===== src/rtl/display_arbiter.sv =====
`default_nettype none
// ============================================================================
// Module   : display_arbiter
// Brief    : Round-robin owner of a shared 4-digit display with minimum dwell.
//            Optional blank gap between owners: define DISPLAY_ARB_BLANK_EN.
// Revision : 1.0
// ============================================================================
module display_arbiter #(
  parameter int NUM_REQ      = 4,
  parameter int DWELL_CYCLES = 100000,
  parameter int CNT_W        = 17,
  parameter int BLANK_CYCLES = 1000
) (
  input  logic                   clock,
  input  logic                   reset_n,
  input  logic [NUM_REQ-1:0]     req,
  input  logic [16*NUM_REQ-1:0]  value,
  output logic [NUM_REQ-1:0]     grant,
  output logic                   valid,
  output logic [3:0]             digit_1,
  output logic [3:0]             digit_2,
  output logic [3:0]             digit_3,
  output logic [3:0]             digit_4
);

  localparam int              C_IDX_W     = (NUM_REQ > 1) ? $clog2(NUM_REQ) : 1;
  localparam logic [CNT_W-1:0] C_DWELL_MAX = CNT_W'(DWELL_CYCLES - 1);
  localparam logic [C_IDX_W-1:0] C_LAST_RST = C_IDX_W'(NUM_REQ - 1);

  typedef enum logic [1:0] {
    ST_IDLE  = 2'd0,
    ST_OWN   = 2'd1
`ifdef DISPLAY_ARB_BLANK_EN
    , ST_BLANK = 2'd2
`endif
  } state_t;

  state_t               state_q, state_d;
  logic [NUM_REQ-1:0]   grant_q, grant_d;
  logic                 valid_q, valid_d;
  logic [15:0]          digits_q, digits_d;
  logic [CNT_W-1:0]     cnt_q, cnt_d;
  logic [C_IDX_W-1:0]   owner_q, owner_d;
  logic [C_IDX_W-1:0]   last_q, last_d;

  // Returns {found, index}: first set bit of mask after base, wrapping so base is tried last.
  function automatic logic [C_IDX_W:0] rr_pick(input logic [NUM_REQ-1:0] mask,
                                               input logic [C_IDX_W-1:0] base);
    logic               found;
    logic [C_IDX_W-1:0] idx;
    int                 k;
    found = 1'b0;
    idx   = '0;
    for (int n = 1; n <= NUM_REQ; n++) begin
      k = (int'(base) + n) % NUM_REQ;
      if (!found && mask[k]) begin
        found = 1'b1;
        idx   = C_IDX_W'(k);
      end
    end
    return {found, idx};
  endfunction

  logic [NUM_REQ-1:0] others;
  logic [C_IDX_W:0]   pick_all;
  logic [C_IDX_W:0]   pick_oth;
  logic               own_req;
  logic               do_switch;

  always_comb begin
    others    = req & ~grant_q;
    own_req   = |(req & grant_q);
    pick_all  = rr_pick(req, last_q);
    pick_oth  = rr_pick(others, owner_q);
    do_switch = (|others) && (!own_req || (cnt_q == C_DWELL_MAX));

    state_d  = state_q;
    grant_d  = grant_q;
    valid_d  = valid_q;
    digits_d = digits_q;
    cnt_d    = cnt_q;
    owner_d  = owner_q;
    last_d   = last_q;

    case (state_q)
      ST_IDLE: begin
        if (pick_all[C_IDX_W]) begin
          state_d  = ST_OWN;
          owner_d  = pick_all[C_IDX_W-1:0];
          last_d   = pick_all[C_IDX_W-1:0];
          grant_d  = NUM_REQ'(1) << pick_all[C_IDX_W-1:0];
          valid_d  = 1'b1;
          digits_d = value[16*pick_all[C_IDX_W-1:0] +: 16];
          cnt_d    = '0;
        end
      end
      ST_OWN: begin
        digits_d = value[16*owner_q +: 16];
        if (cnt_q != C_DWELL_MAX) begin
          cnt_d = cnt_q + 1'b1;
        end
        if (do_switch) begin
`ifdef DISPLAY_ARB_BLANK_EN
          // last_q keeps the old owner so the post-blank search ranks it last.
          state_d  = ST_BLANK;
          grant_d  = '0;
          valid_d  = 1'b0;
          digits_d = '0;
          cnt_d    = '0;
`else
          owner_d  = pick_oth[C_IDX_W-1:0];
          last_d   = pick_oth[C_IDX_W-1:0];
          grant_d  = NUM_REQ'(1) << pick_oth[C_IDX_W-1:0];
          digits_d = value[16*pick_oth[C_IDX_W-1:0] +: 16];
          cnt_d    = '0;
`endif
        end else if (!own_req) begin
          state_d  = ST_IDLE;
          grant_d  = '0;
          valid_d  = 1'b0;
          digits_d = '0;
          cnt_d    = '0;
        end
      end
`ifdef DISPLAY_ARB_BLANK_EN
      ST_BLANK: begin
        if (cnt_q == CNT_W'(BLANK_CYCLES - 1)) begin
          cnt_d = '0;
          if (pick_all[C_IDX_W]) begin
            state_d  = ST_OWN;
            owner_d  = pick_all[C_IDX_W-1:0];
            last_d   = pick_all[C_IDX_W-1:0];
            grant_d  = NUM_REQ'(1) << pick_all[C_IDX_W-1:0];
            valid_d  = 1'b1;
            digits_d = value[16*pick_all[C_IDX_W-1:0] +: 16];
          end else begin
            state_d = ST_IDLE;
          end
        end else begin
          cnt_d = cnt_q + 1'b1;
        end
      end
`endif
      default: begin
        state_d  = ST_IDLE;
        grant_d  = '0;
        valid_d  = 1'b0;
        digits_d = '0;
        cnt_d    = '0;
      end
    endcase
  end

  always_ff @(posedge clock) begin
    if (!reset_n) begin
      state_q  <= ST_IDLE;
      grant_q  <= '0;
      valid_q  <= 1'b0;
      digits_q <= '0;
      cnt_q    <= '0;
      owner_q  <= '0;
      last_q   <= C_LAST_RST;
    end else begin
      state_q  <= state_d;
      grant_q  <= grant_d;
      valid_q  <= valid_d;
      digits_q <= digits_d;
      cnt_q    <= cnt_d;
      owner_q  <= owner_d;
      last_q   <= last_d;
    end
  end

  assign grant   = grant_q;
  assign valid   = valid_q;
  assign digit_1 = digits_q[3:0];
  assign digit_2 = digits_q[7:4];
  assign digit_3 = digits_q[11:8];
  assign digit_4 = digits_q[15:12];

endmodule
`default_nettype wire

===== config.mk =====
export PLATFORM = ihp-sg13g2
export DESIGN_NAME = display_arbiter
export DESIGN_NICKNAME = d
export VERILOG_FILES = /design/src/rtl/display_arbiter.sv
export SDC_FILE = /design/constraint.sdc
export NUM_CORES = 1
export LEC_CHECK = 0
export BUFFER_PORTS_ARGS = -buffer_cell sg13g2_buf_2
export CAP_MARGIN = 20
export CORE_AREA = 20 20 139 142
export CTS_CLUSTER_DIAMETER = 40
export DETAILED_ROUTE_END_ITERATION = 7
export DIE_AREA = 0 0 159 162
export GPL_ROUTABILITY_DRIVEN = 1
export PLACE_DENSITY = 0.73
export SLEW_MARGIN = 20
export SYNTH_ARGS = -nofsm -noshare
export SYNTH_HDL_FRONTEND = slang
export SYNTH_SLANG_ARGS = --single-unit

===== constraint.sdc =====
create_clock -name clock -period 4.47 [get_ports clock]
set_clock_uncertainty 0.1 [all_clocks]
set_input_delay 0.6705 -clock clock [delete_from_list [all_inputs] [get_ports clock]]
set_output_delay 0.6705 -clock clock [all_outputs]
set_load 0.05 [all_outputs]

==> results of run 1 <==
-- power groups by stage --
stage | logic, mW | registers [mW] | clock network (mW)
floorplan | 0.341 | 0.632 | 0
global placement | 0.472 | 0.592 | 0
detailed placement | 0.479 | 0.592 | 0
CTS | 0.481 | 0.585 | 0.180
global route | 0.516 | 0.588 | 0.194
finish | 0.483 | 0.585 | 0.174
-- synth_stat cells --
master	instances
a21oi_1	21
nand3_1	13
nand4_1	3
buf_2	12
mux2_1	47
and3_1	4
a22oi_1	7
a221oi_1	26
and2_1	10
nor2b_2	2
xor2_1	10
o21ai_1	27
tiehi	1
nor3_2	2
or4_1	1
inv_2	2
nor2b_1	6
nor2_1	33
inv_1	9
nor3_1	11
mux4_1	25
buf_4	12
nand2_1	23
nor4_1	2
buf_1	8
a21oi_2	1
nand2b_1	12
nor2_2	1
nor4_2	1
dfrbpq_1	42
buf_8	4
and4_1	2
a21o_1	15
or3_1	1
and3_2	1
or2_1	2
nand3b_1	1
xnor2_1	3
nand2_2	3
-- area by class of cell --
class | instances | area [µm²]
Fill cell | 785 | 5989
Multi-Input combinational cell | 316 | 4295
Sequential cell | 42 | 2058
Timing Repair Buffer | 118 | 1020
Tie cell | 42 | 304.8
Clock buffer | 9 | 130.6
Inverter | 11 | 63.50
Clock inverter | 6 | 32.66
-- worst paths after layout --
check                                from                  endpoint  depth (start not counted)
setup / recovery  owner_q[1]$_SDFFE_PN0P_  digits_q[2]$_SDFFE_PN0P_                          9
hold / removal     cnt_q[16]$_SDFFE_PN0P_    cnt_q[16]$_SDFFE_PN0P_                          2
setup reg to reg  owner_q[1]$_SDFFE_PN0P_  digits_q[2]$_SDFFE_PN0P_                          9
hold reg to reg    cnt_q[16]$_SDFFE_PN0P_    cnt_q[16]$_SDFFE_PN0P_                          2
-- cells by family (layout without fill, tap and decap cells) --
group	count (synthesis)	in the layout
other	1	42
AOI/OAI and AO/OA	97	97
and+or+nand+nor	134	134
buffers and inverters	47	144
muxes	72	72
xor gates and xnor gates	13	13
DFF	42	42
-- registers in the layout, summed over array words and instances, names as in the netlist --
signal	cells
last_q	2
owner_q	2
valid	1
cnt_q	17
grant	4
digits_q	16
-- worst register-to-register path, stage by stage, from the launching register on --
cell and delay [ns]:
dfrbpq_1 0.35, buf_1 0.34, nand2_1 0.11, nand3_1 0.06, and3_1 0.26, buf_1 0.23
buf_1 0.26, mux2_1 0.21, a221oi_1 0.16, nor3_1 0.07
-- routing by layer --
metal | global-route usage, % | up-vias
Metal5 | 0 | -
Metal4 | 0.07152 | 5
Metal3 | 12.67 | 114
Metal2 | 21.10 | 1668
Metal1 | - | 1801
==> impl_results.md, run 1 <==
- Worst Tran Pin Value: ~0.47 ns
- Most common cell after layout, fill and taps aside: buf_2
- Top-area cell type share of the netlist area: 30.00%
- Crit-path cells: buf_1 > nand2_1 > nand3_1 > and3_1 > buf_1 > buf_1 > mux2_1 > a221oi_1 > nor3_1
- Slew Limit Fails: 0
- Die area: 25760 µm²
- Final hold slack: 0.2308 ns
- Largest family of logic cells by synthesized area: multiplexers
- Reg2Reg Setup Slack: around 2.2 ns
- Final setup vio count: 0
- Routed len/inst: 28.67 µm
- CTS tree: built
- Switching share of power: 30.25%
- Multiplexer share of the synthesized area: 26.32%
- Clock transition at path regs: around 0.05 ns
- Placed Instances: about 530
- Routed Metal4 length: approximately 620 µm
- Metal2 WL: between 8000 and 9000 µm
- Core ar.: 13890 µm²
- Port Buf Inserts: 90
- CP max-delay cell: dfrbpq_1
- I/O Pins: just over 90
- First-pass GRT wire length: ~24000 µm
- Setup WS pre-CTS: 1.975 ns
- Minimum clock period: 2.281 ns
- Largest net degree at the start of global routing: 9
- Yosys warns: 1
- Detailed-placement wirelength estimate: 12600 µm
- CTS H-tree lvls: 3
- Uppermost layer routed: Metal5
- Number of global-route vias before repair: 3672
- Comb pwr share: 38.9%
- Leakage Power: 410.9 nW
- Compound-Gate Fraction of Synth Area: between 15 and 20%
- CTS Buf Count: 9
- Initial Util: between 40% and 50%
- Worst path bufs/invs: 3
- Max-fanout violation count: 0
- Crit path required time: 4.48 ns
- Total Routing Usage GR: 8.188%
- Status: finished clean
- Metal3 WL: 6745 µm
- Most frequent cells in the layout: 90 x buf_2, 47 x mux2_1, 42 x dfrbpq_1, 42 x tiehi, 33 x nor2_1
- Die H: 162 µm
- P_sw: approximately 0.38 mW
- Kind of cell adding the most delay to the critical path: buffers and inverters
- Crit Path Class: register to register
- Nets: slightly above 600
- Antenna cells: 0
- Total negative setup slack: 0 ns
- Cells after Synth: around 400
- Final instance area: 7904 µm²
- Final worst slack: 2.189 ns
- Worst-skew pair later-pin latency: 0.23 ns
- Drc violations: 0
- Max-Cap Viols: 0
- CTS max path bufs: 2
- Yosys reg bits: between 40 and 50
- Final period util: a little over 50%
- Largest cells by area after synthesis: dfrbpq_1 30%, mux4_1 14%, mux2_1 12%
- GP Congestion: 0.5628
- Post-synthesis sequential area ratio: 30.00%
- Hold Crit Class: register to register
- Root Buffer Master: buf_4
- Post-Syn Area: between 6000 and 7000 µm²
- Via density: 6.596
- Cts hold-fix bufs: 0
- Total power: 1.242 mW
- Final core occ: 56.89%
- Crit end category: register
- GR Overflow Total: 0
- Fmax: between 400 and 500 MHz
- Syn Area/Cell: between 15 and 20 µm²
- Startpoint type of the worst setup path: register
- Slew headroom: 81.07%
- VDD IR-drop max: 2623 µV
- RSZ-0062 raised after global routing: no
- PostCTS Resize Cnt: 0
- Largest fanout on the critical path: 8
- Drt first-iter violations: about 220
- Most used cell, CP: buf_1
- Final WL: 15600 µm
- Max stage delay on crit path: roughly 0.35 ns
- Site Rows: 31
- Die Width: 159 µm
- XOR/XNOR share of the synthesized area: between 2 and 3%
- Post-synthesis simple-gate area fraction: 17.59%
- Routed vias: 3588
- Cell taking the most area after synthesis: dfrbpq_1
- Layout area overhead: 15.24%
- Seq pwr share: 47.1%
- Layout cell share with drive strength beyond 1: 20.59%
- Post-route ant nets: 0
- Initial antenna violation count: 0
- Cell Count, Final, Fillers Out: approximately 540
- Pwr/cell area: 157.1 nW/µm²
- TritonRoute pass-1 iters: 4
- Synth cell types: 39
- TAP cells: 0
- Crit path DAT: 2.29 ns
- Pint: ~0.87 mW
- Clk pwr share: 14.0%
- Post-Place Cell Area: 7740 µm²
- CTS Sinks: 42
- Hold Vio Cnt, Final: 0
- Post-CTS setup buffer count: 0
(Power assumes the default switching activity.)
==> inputs of run 2 (changes only) <==
clock period = 2.4 ns   (was 4.47 ns; I/O delays follow)
==> run 2 against run 1 <==
Against the previous run:
- cell area rose by 0.78%
- combinational power rose by 89%
- routed wire length rose by 2.7%
- setup slack got worse by 1.6 ns
- highest routed layer is now Metal4
==> impl_results.md, run 2 (synthesized netlist as in run 1, its figures left out) <==
- Site Rows: 31 (unchanged)
- Total power: 2.318 mW (+87%)
- Routed vias: 3594 (+0.17%)
- Final instance area: 7965 µm² (+0.78%)
- Minimum clock period: 1.830 ns (-0.4511 ns)
- Largest fanout on the critical path: 6 (-2)
- Post-Place Cell Area: 7802 µm² (+0.80%)
- Most common cell after layout, fill and taps aside: buf_2
- Initial Util: 49.37% (unchanged)
- Status: finished clean
- First-pass GRT wire length: 24970 µm (+3.1%)
- CTS Buf Count: 9 (unchanged)
- Nets: 618 (+1.3%)
- CP max-delay cell: nor2b_1
- Fmax: 546.5 MHz (+25%)
- Worst-skew pair later-pin latency: 0.23 ns (about the same)
- Total Routing Usage GR: 8.414% (+0.23 points)
- Die Width: 159 µm (unchanged)
- RSZ-0062 raised after global routing: no
- Layout cell share with drive strength beyond 1: 20.65% (+0.064 points)
- TAP cells: 0 (unchanged)
- Drc violations: 0 (unchanged)
- Detailed-placement wirelength estimate: 13080 µm (+3.8%)
- PostCTS Resize Cnt: 0 (unchanged)
- Final WL: 16010 µm (+2.7%)
- Total negative setup slack: 0 ns (unchanged)
- Core ar.: 13890 µm² (unchanged)
- Setup WS pre-CTS: 0.4007 ns (-1.574 ns)
- Most used cell, CP: nand2_1
- Largest register FFs: 17 (unchanged)
- CTS max path bufs: 2 (unchanged)
- Pwr/cell area: 291.0 nW/µm² (+85%)
- Final worst slack: 0.5703 ns (-1.619 ns)
- Initial antenna violation count: 0 (unchanged)
- VDD IR-drop max: 3689 µV (+41%)
- CTS H-tree lvls: 3 (unchanged)
- Slew Limit Fails: 0 (unchanged)
- Slew headroom: 83.53% (+2.5 points)
- Crit path required time: 2.40 ns (-2.08 ns)
- Max stage delay on crit path: 0.27 ns (-0.08 ns)
- Most frequent cells in the layout: 92 x buf_2, 47 x mux2_1, 42 x dfrbpq_1, 42 x tiehi, 34 x buf_1
- Clock transition at path regs: 0.05 ns (about the same)
- Final core occ: 57.33% (+0.44 points)
- Die H: 162 µm (unchanged)
- Die area: 25760 µm² (unchanged)
- Leakage Power: 401.7 nW (-2.3%)
- Layout area overhead: 16.14%
- Crit end category: register
- Drt first-iter violations: 219 (+0.92%)
- Max-fanout violation count: 0 (unchanged)
- Crit path DAT: 1.83 ns (-0.46 ns)
- Routed len/inst: 29.01 µm (+1.2%)
- CTS tree: built
- Max-Cap Viols: 0 (unchanged)
- Final setup vio count: 0 (unchanged)
- Post-CTS setup buffer count: 0 (unchanged)
- GR Overflow Total: 0 (unchanged)
- GP Congestion: 0.5715 (+1.5%)
- Number of global-route vias before repair: 3716 (+1.2%)
- I/O Pins: 91 (unchanged)
- Via density: 6.511 (-1.3%)
- Hold Crit Class: register to register
- Biggest register: cnt_q
- Crit Path Class: register to register
- Antenna cells: 0 (unchanged)
- Largest net degree at the start of global routing: 9 (unchanged)
- Final period util: 76.24% (+25 points)
- Worst Tran Pin Value: 0.4130 ns (-0.06170 ns)
- Post-route ant nets: 0 (unchanged)
- Root Buffer Master: buf_4
- Port Buf Inserts: 90 (unchanged)
- CTS Sinks: 42 (unchanged)
- Hold Vio Cnt, Final: 0 (unchanged)
- TritonRoute pass-1 iters: 4 (unchanged)
- Crit-path cells: nor4_1 > and3_1 > nand3_1 > nand2_1 > nor2b_1 > buf_1 > nand2_1 > a221oi_1
- Cts hold-fix bufs: 0 (unchanged)
- Worst path bufs/invs: 1 (-2)
- Startpoint type of the worst setup path: register
- Kind of cell adding the most delay to the critical path: simple AND/OR/NAND/NOR gates
run 2: changes by cell type in the layout (fill, tap and decap cells not counted):
| cell | before | now |
|---|---|---|
| buf_1 | 28 | 34 |
| buf_2 | 90 | 92 |
run 2: power by group:
part           internal (mW)  switching [mW]
Sequential              1.04          0.0460
Clock                  0.145           0.173
Combinational          0.434           0.479
run 2: worst reg2reg max path, delay by kind of cell (launching register included):
family,cells,stage delay [ns]
AND/OR/NAND/NOR,6,1.02
flip-flops,1,0.22
buffers and inverters,1,0.20
AO/OA/AOI/OAI,1,0.15
run 2: layout make-up:
| cell class | count | area (µm²) |
|---|---|---|
| Clock buffer | 9 | 130.6 |
| Clock inverter | 6 | 32.66 |
| Fill cell | 804 | 5928 |
| Inverter | 11 | 63.50 |
| Multi-Input combinational cell | 316 | 4295 |
| Sequential cell | 42 | 2058 |
| Tie cell | 42 | 304.8 |
| Timing Repair Buffer | 126 | 1081 |
run 2: routing by layer:
layer	wire length (µm)	global-route usage, %	vias to the layer above
Metal5	0	0	-
Metal4	675	0.1788	0
Metal3	6617	12.64	106
Metal2	8718	22.08	1669
Metal1	-	-	1819
run 2: metrics by stage:
stage / std cells / hold WS, ns
5_1_grt: 552 / 0.2491
3_3_place_gp: 537 / 0.2053
3_5_place_dp: 537 / 0.2140
6_report: 552 / 0.2270
4_1_cts: 552 / 0.2286
2_1_floorplan: 447 / 0.1924
run 2: path summary, 6_finish.rpt:
kind                                     to  cells after the start                    from  slack, ns
hold / removal        cnt_q[8]$_SDFFE_PN0P_                      2   cnt_q[8]$_SDFFE_PN0P_       0.23
hold reg to reg       cnt_q[8]$_SDFFE_PN0P_                      2   cnt_q[8]$_SDFFE_PN0P_       0.23
setup / recovery  digits_q[13]$_SDFFE_PN0P_                      8  cnt_q[11]$_SDFFE_PN0P_       0.57
setup reg to reg  digits_q[13]$_SDFFE_PN0P_                      8  cnt_q[11]$_SDFFE_PN0P_       0.57
==> inputs of run 3 (changes only) <==
PLACE_DENSITY = 0.76   (was 0.73)
clock period = 1.6 ns   (was 2.4 ns; I/O delays follow)
==> run 3 against run 2 <==
Against the previous run:
- clock power up 51%
- sequential cell count unchanged
- global-route usage up 0.077 points
- core utilization rose by 2.1 points
- non-clock buffer count rose by 18
- register-to-register slack lost 0.48 ns
- critical path depth unchanged
- first-iteration DRC count decreased by 8.7%
- cell count increased by 3.3%
- setup slack lost 0.48 ns
- largest power group unchanged
==> impl_results.md, run 3 (synthesized netlist as in run 1, its figures left out) <==
- Port Buf Inserts: 90 (unchanged)
- Initial antenna violation count: 0 (unchanged)
- Largest net degree at the start of global routing: 9 (unchanged)
- Fmax: 663.9 MHz (+21%)
- Number of global-route vias before repair: 3755 (+1.0%)
- TAP cells: 0 (unchanged)
- Post-route ant nets: 0 (unchanged)
- Cts hold-fix bufs: 0 (unchanged)
- Minimum clock period: 1.506 ns (-0.3235 ns)
- Worst r2r dst: digits_q[8]$_SDFFE_PN0P_
- Slew headroom: 85.38% (+1.9 points)
- Metal3 WL: 6816 µm (+3.0%)
- Total Routing Usage GR: 8.491% (+0.077 points)
- Routed len/inst: 28.54 µm (-1.6%)
- Fill cells: 755 (-6.1%)
- Total power: 3.595 mW (+55%)
- Die H: 162 µm (unchanged)
- Via density: 6.437 (-1.1%)
- Setup WS pre-CTS: -0.03510 ns (-0.4358 ns)
- Leakage Power: 396.8 nW (-1.2%)
- Pwr/cell area: 435.2 nW/µm² (+50%)
- Worst Tran Pin Value: 0.3665 ns (-0.04650 ns)
- Most used cell, CP: a221oi_1
- Placed Instances: 553 (+3.0%)
- Biggest register: cnt_q
- Reg2Reg Setup Slack: 0.09 ns (-0.48 ns)
- CTS Buf Count: 9 (unchanged)
- Worst-skew pair later-pin latency: 0.23 ns (about the same)
- Max-Cap Viols: 0 (unchanged)
- Startpoint type of the worst setup path: register
- Antenna cells: 0 (unchanged)
- Crit end category: register
- Hold Crit Class: input port to register
- Max-fanout violation count: 0 (unchanged)
- Final WL: 16270 µm (+1.6%)
- Reg2Reg Depth: 8 (unchanged)
- Root Buffer Master: buf_4
- Routed Metal4 length: 638 µm (-5.5%)
- Largest register FFs: 17 (unchanged)
- CTS Sinks: 42 (unchanged)
- Core ar.: 13890 µm² (unchanged)
- Most frequent cells in the layout: 106 x buf_2, 47 x mux2_1, 42 x tiehi
- First-pass GRT wire length: 25260 µm (+1.2%)
- Nets: 636 (+2.9%)
- Layout area overhead: 20.45%
- Max stage delay on crit path: 0.21 ns (-0.06 ns)
- I/O Pins: 91 (unchanged)
- Final period util: 94.14% (+18 points)
- Initial Util: 49.37% (unchanged)
- Slew Limit Fails: 0 (unchanged)
- GP Congestion: 0.5701 (-0.24%)
- Crit Path Class: register to register
- Detailed-placement wirelength estimate: 13300 µm (+1.6%)
- Final worst slack: 0.09383 ns (-0.4765 ns)
- Clock transition at path regs: 0.05 ns (about the same)
- Drc violations: 0 (unchanged)
- Beginning of the critical path: cnt_q[3]$_SDFFE_PN0P_
- Cell Count, Final, Fillers Out: 570 (+3.3%)
- Reg-to-reg startpoint: cnt_q[3]$_SDFFE_PN0P_
- Routed vias: 3669 (+2.1%)
- TritonRoute pass-1 iters: 4 (unchanged)
- GR Overflow Total: 0 (unchanged)
- CTS tree: built
- Metal2 WL: 8813 µm (+1.1%)
- Final setup vio count: 0 (unchanged)
- RSZ-0062 raised after global routing: yes
- Final core occ: 59.46% (+2.1 points)
- Die Width: 159 µm (unchanged)
- VDD IR-drop max: 9639 µV (+160%)
- CTS H-tree lvls: 3 (unchanged)
- Largest fanout on the critical path: 4 (-2)
- CTS max path bufs: 2 (unchanged)
- Layout cell share with drive strength beyond 1: 25.44% (+4.8 points)
- Status: finished clean
- Hold Vio Cnt, Final: 0 (unchanged)
- Die area: 25760 µm² (unchanged)
- Drt first-iter violations: 200 (-8.7%)
- Crit path required time: 1.59 ns (-0.81 ns)
- Most common cell after layout, fill and taps aside: buf_2
- Crit-path cells: and3_1 > and4_1 > nand3_1 > nand2_1 > and2_1 > buf_1 > a221oi_1 > a221oi_1
- Final hold slack: 0.1280 ns (-0.09898 ns)
- Crit path DAT: 1.50 ns (-0.33 ns)
- CP max-delay cell: dfrbpq_2
- Site Rows: 31 (unchanged)
- Crit path to: digits_q[8]$_SDFFE_PN0P_
==> run 3: worst max-delay path, delay by kind of cell, from the launching register on <==
family | cells | cell delay (ns)
buf+inv | 1 | 0.12
flops | 1 | 0.21
compound gates | 2 | 0.26
simple gates | 5 | 0.68
==> run 3: timing repair <==
| action | in CTS | in global routing |
|---|---|---|
| endpoints found under the setup margin | 0 | 22 |
| setup buffers | 0 | 2 |
| resized for setup | 0 | 9 |
==> run 3: area by class of cell <==
class / instances / area [µm²] / area share [%]
tie: 42 / 304.8 / 3.690
clock buffer: 9 / 130.6 / 1.581
timing repair buffer: 144 / 1355 / 16.41
inverter: 11 / 63.50 / 0.7687
clock inverter: 6 / 32.66 / 0.3953
sequential: 42 / 2068 / 25.04
multi-input combinational: 316 / 4306 / 52.12
==> run 3: layer usage <==
metal,GRT usage (%),part of all wire (%),vias up
Metal1,-,-,1856
Metal2,22.47,54,1692
Metal3,12.75,42,121
Metal4,0,3.9,0
Metal5,0,0,-
==> run 3: worst min path at each step <==
stage | slack [ns] | from | depth (start not counted) | endpoint
floorplan | 0.19 | cnt_q[8]$_SDFFE_PN0P_ | 2 | cnt_q[8]$_SDFFE_PN0P_
detailed placement | 0.22 | cnt_q[8]$_SDFFE_PN0P_ | 2 | cnt_q[8]$_SDFFE_PN0P_
global placement | 0.21 | cnt_q[16]$_SDFFE_PN0P_ | 2 | cnt_q[16]$_SDFFE_PN0P_
CTS | 0.11 | reset_n | 3 | grant[2]$_SDFFE_PN0P_
global route | 0.12 | reset_n | 3 | grant[3]$_SDFFE_PN0P_
finish | 0.13 | reset_n | 3 | grant[2]$_SDFFE_PN0P_
==> run 3: through the flow <==
stage | TNS (ns) | area, µm²
2_1_floorplan | 0 | 7156
3_3_place_gp | 0 | 8054
3_5_place_dp | -0.1866 | 8054
4_1_cts | 0 | 8217
5_1_grt | -0.01589 | 8261
6_report | 0 | 8261
==> run 3: power by group <==
part | total (mW) | internal [mW] | switching [mW]
Clock | 0.481 | 0.218 | 0.262
Combinational | 1.48 | 0.741 | 0.739
Sequential | 1.63 | 1.56 | 0.0718
Total | 3.59 | 2.52 | 1.07
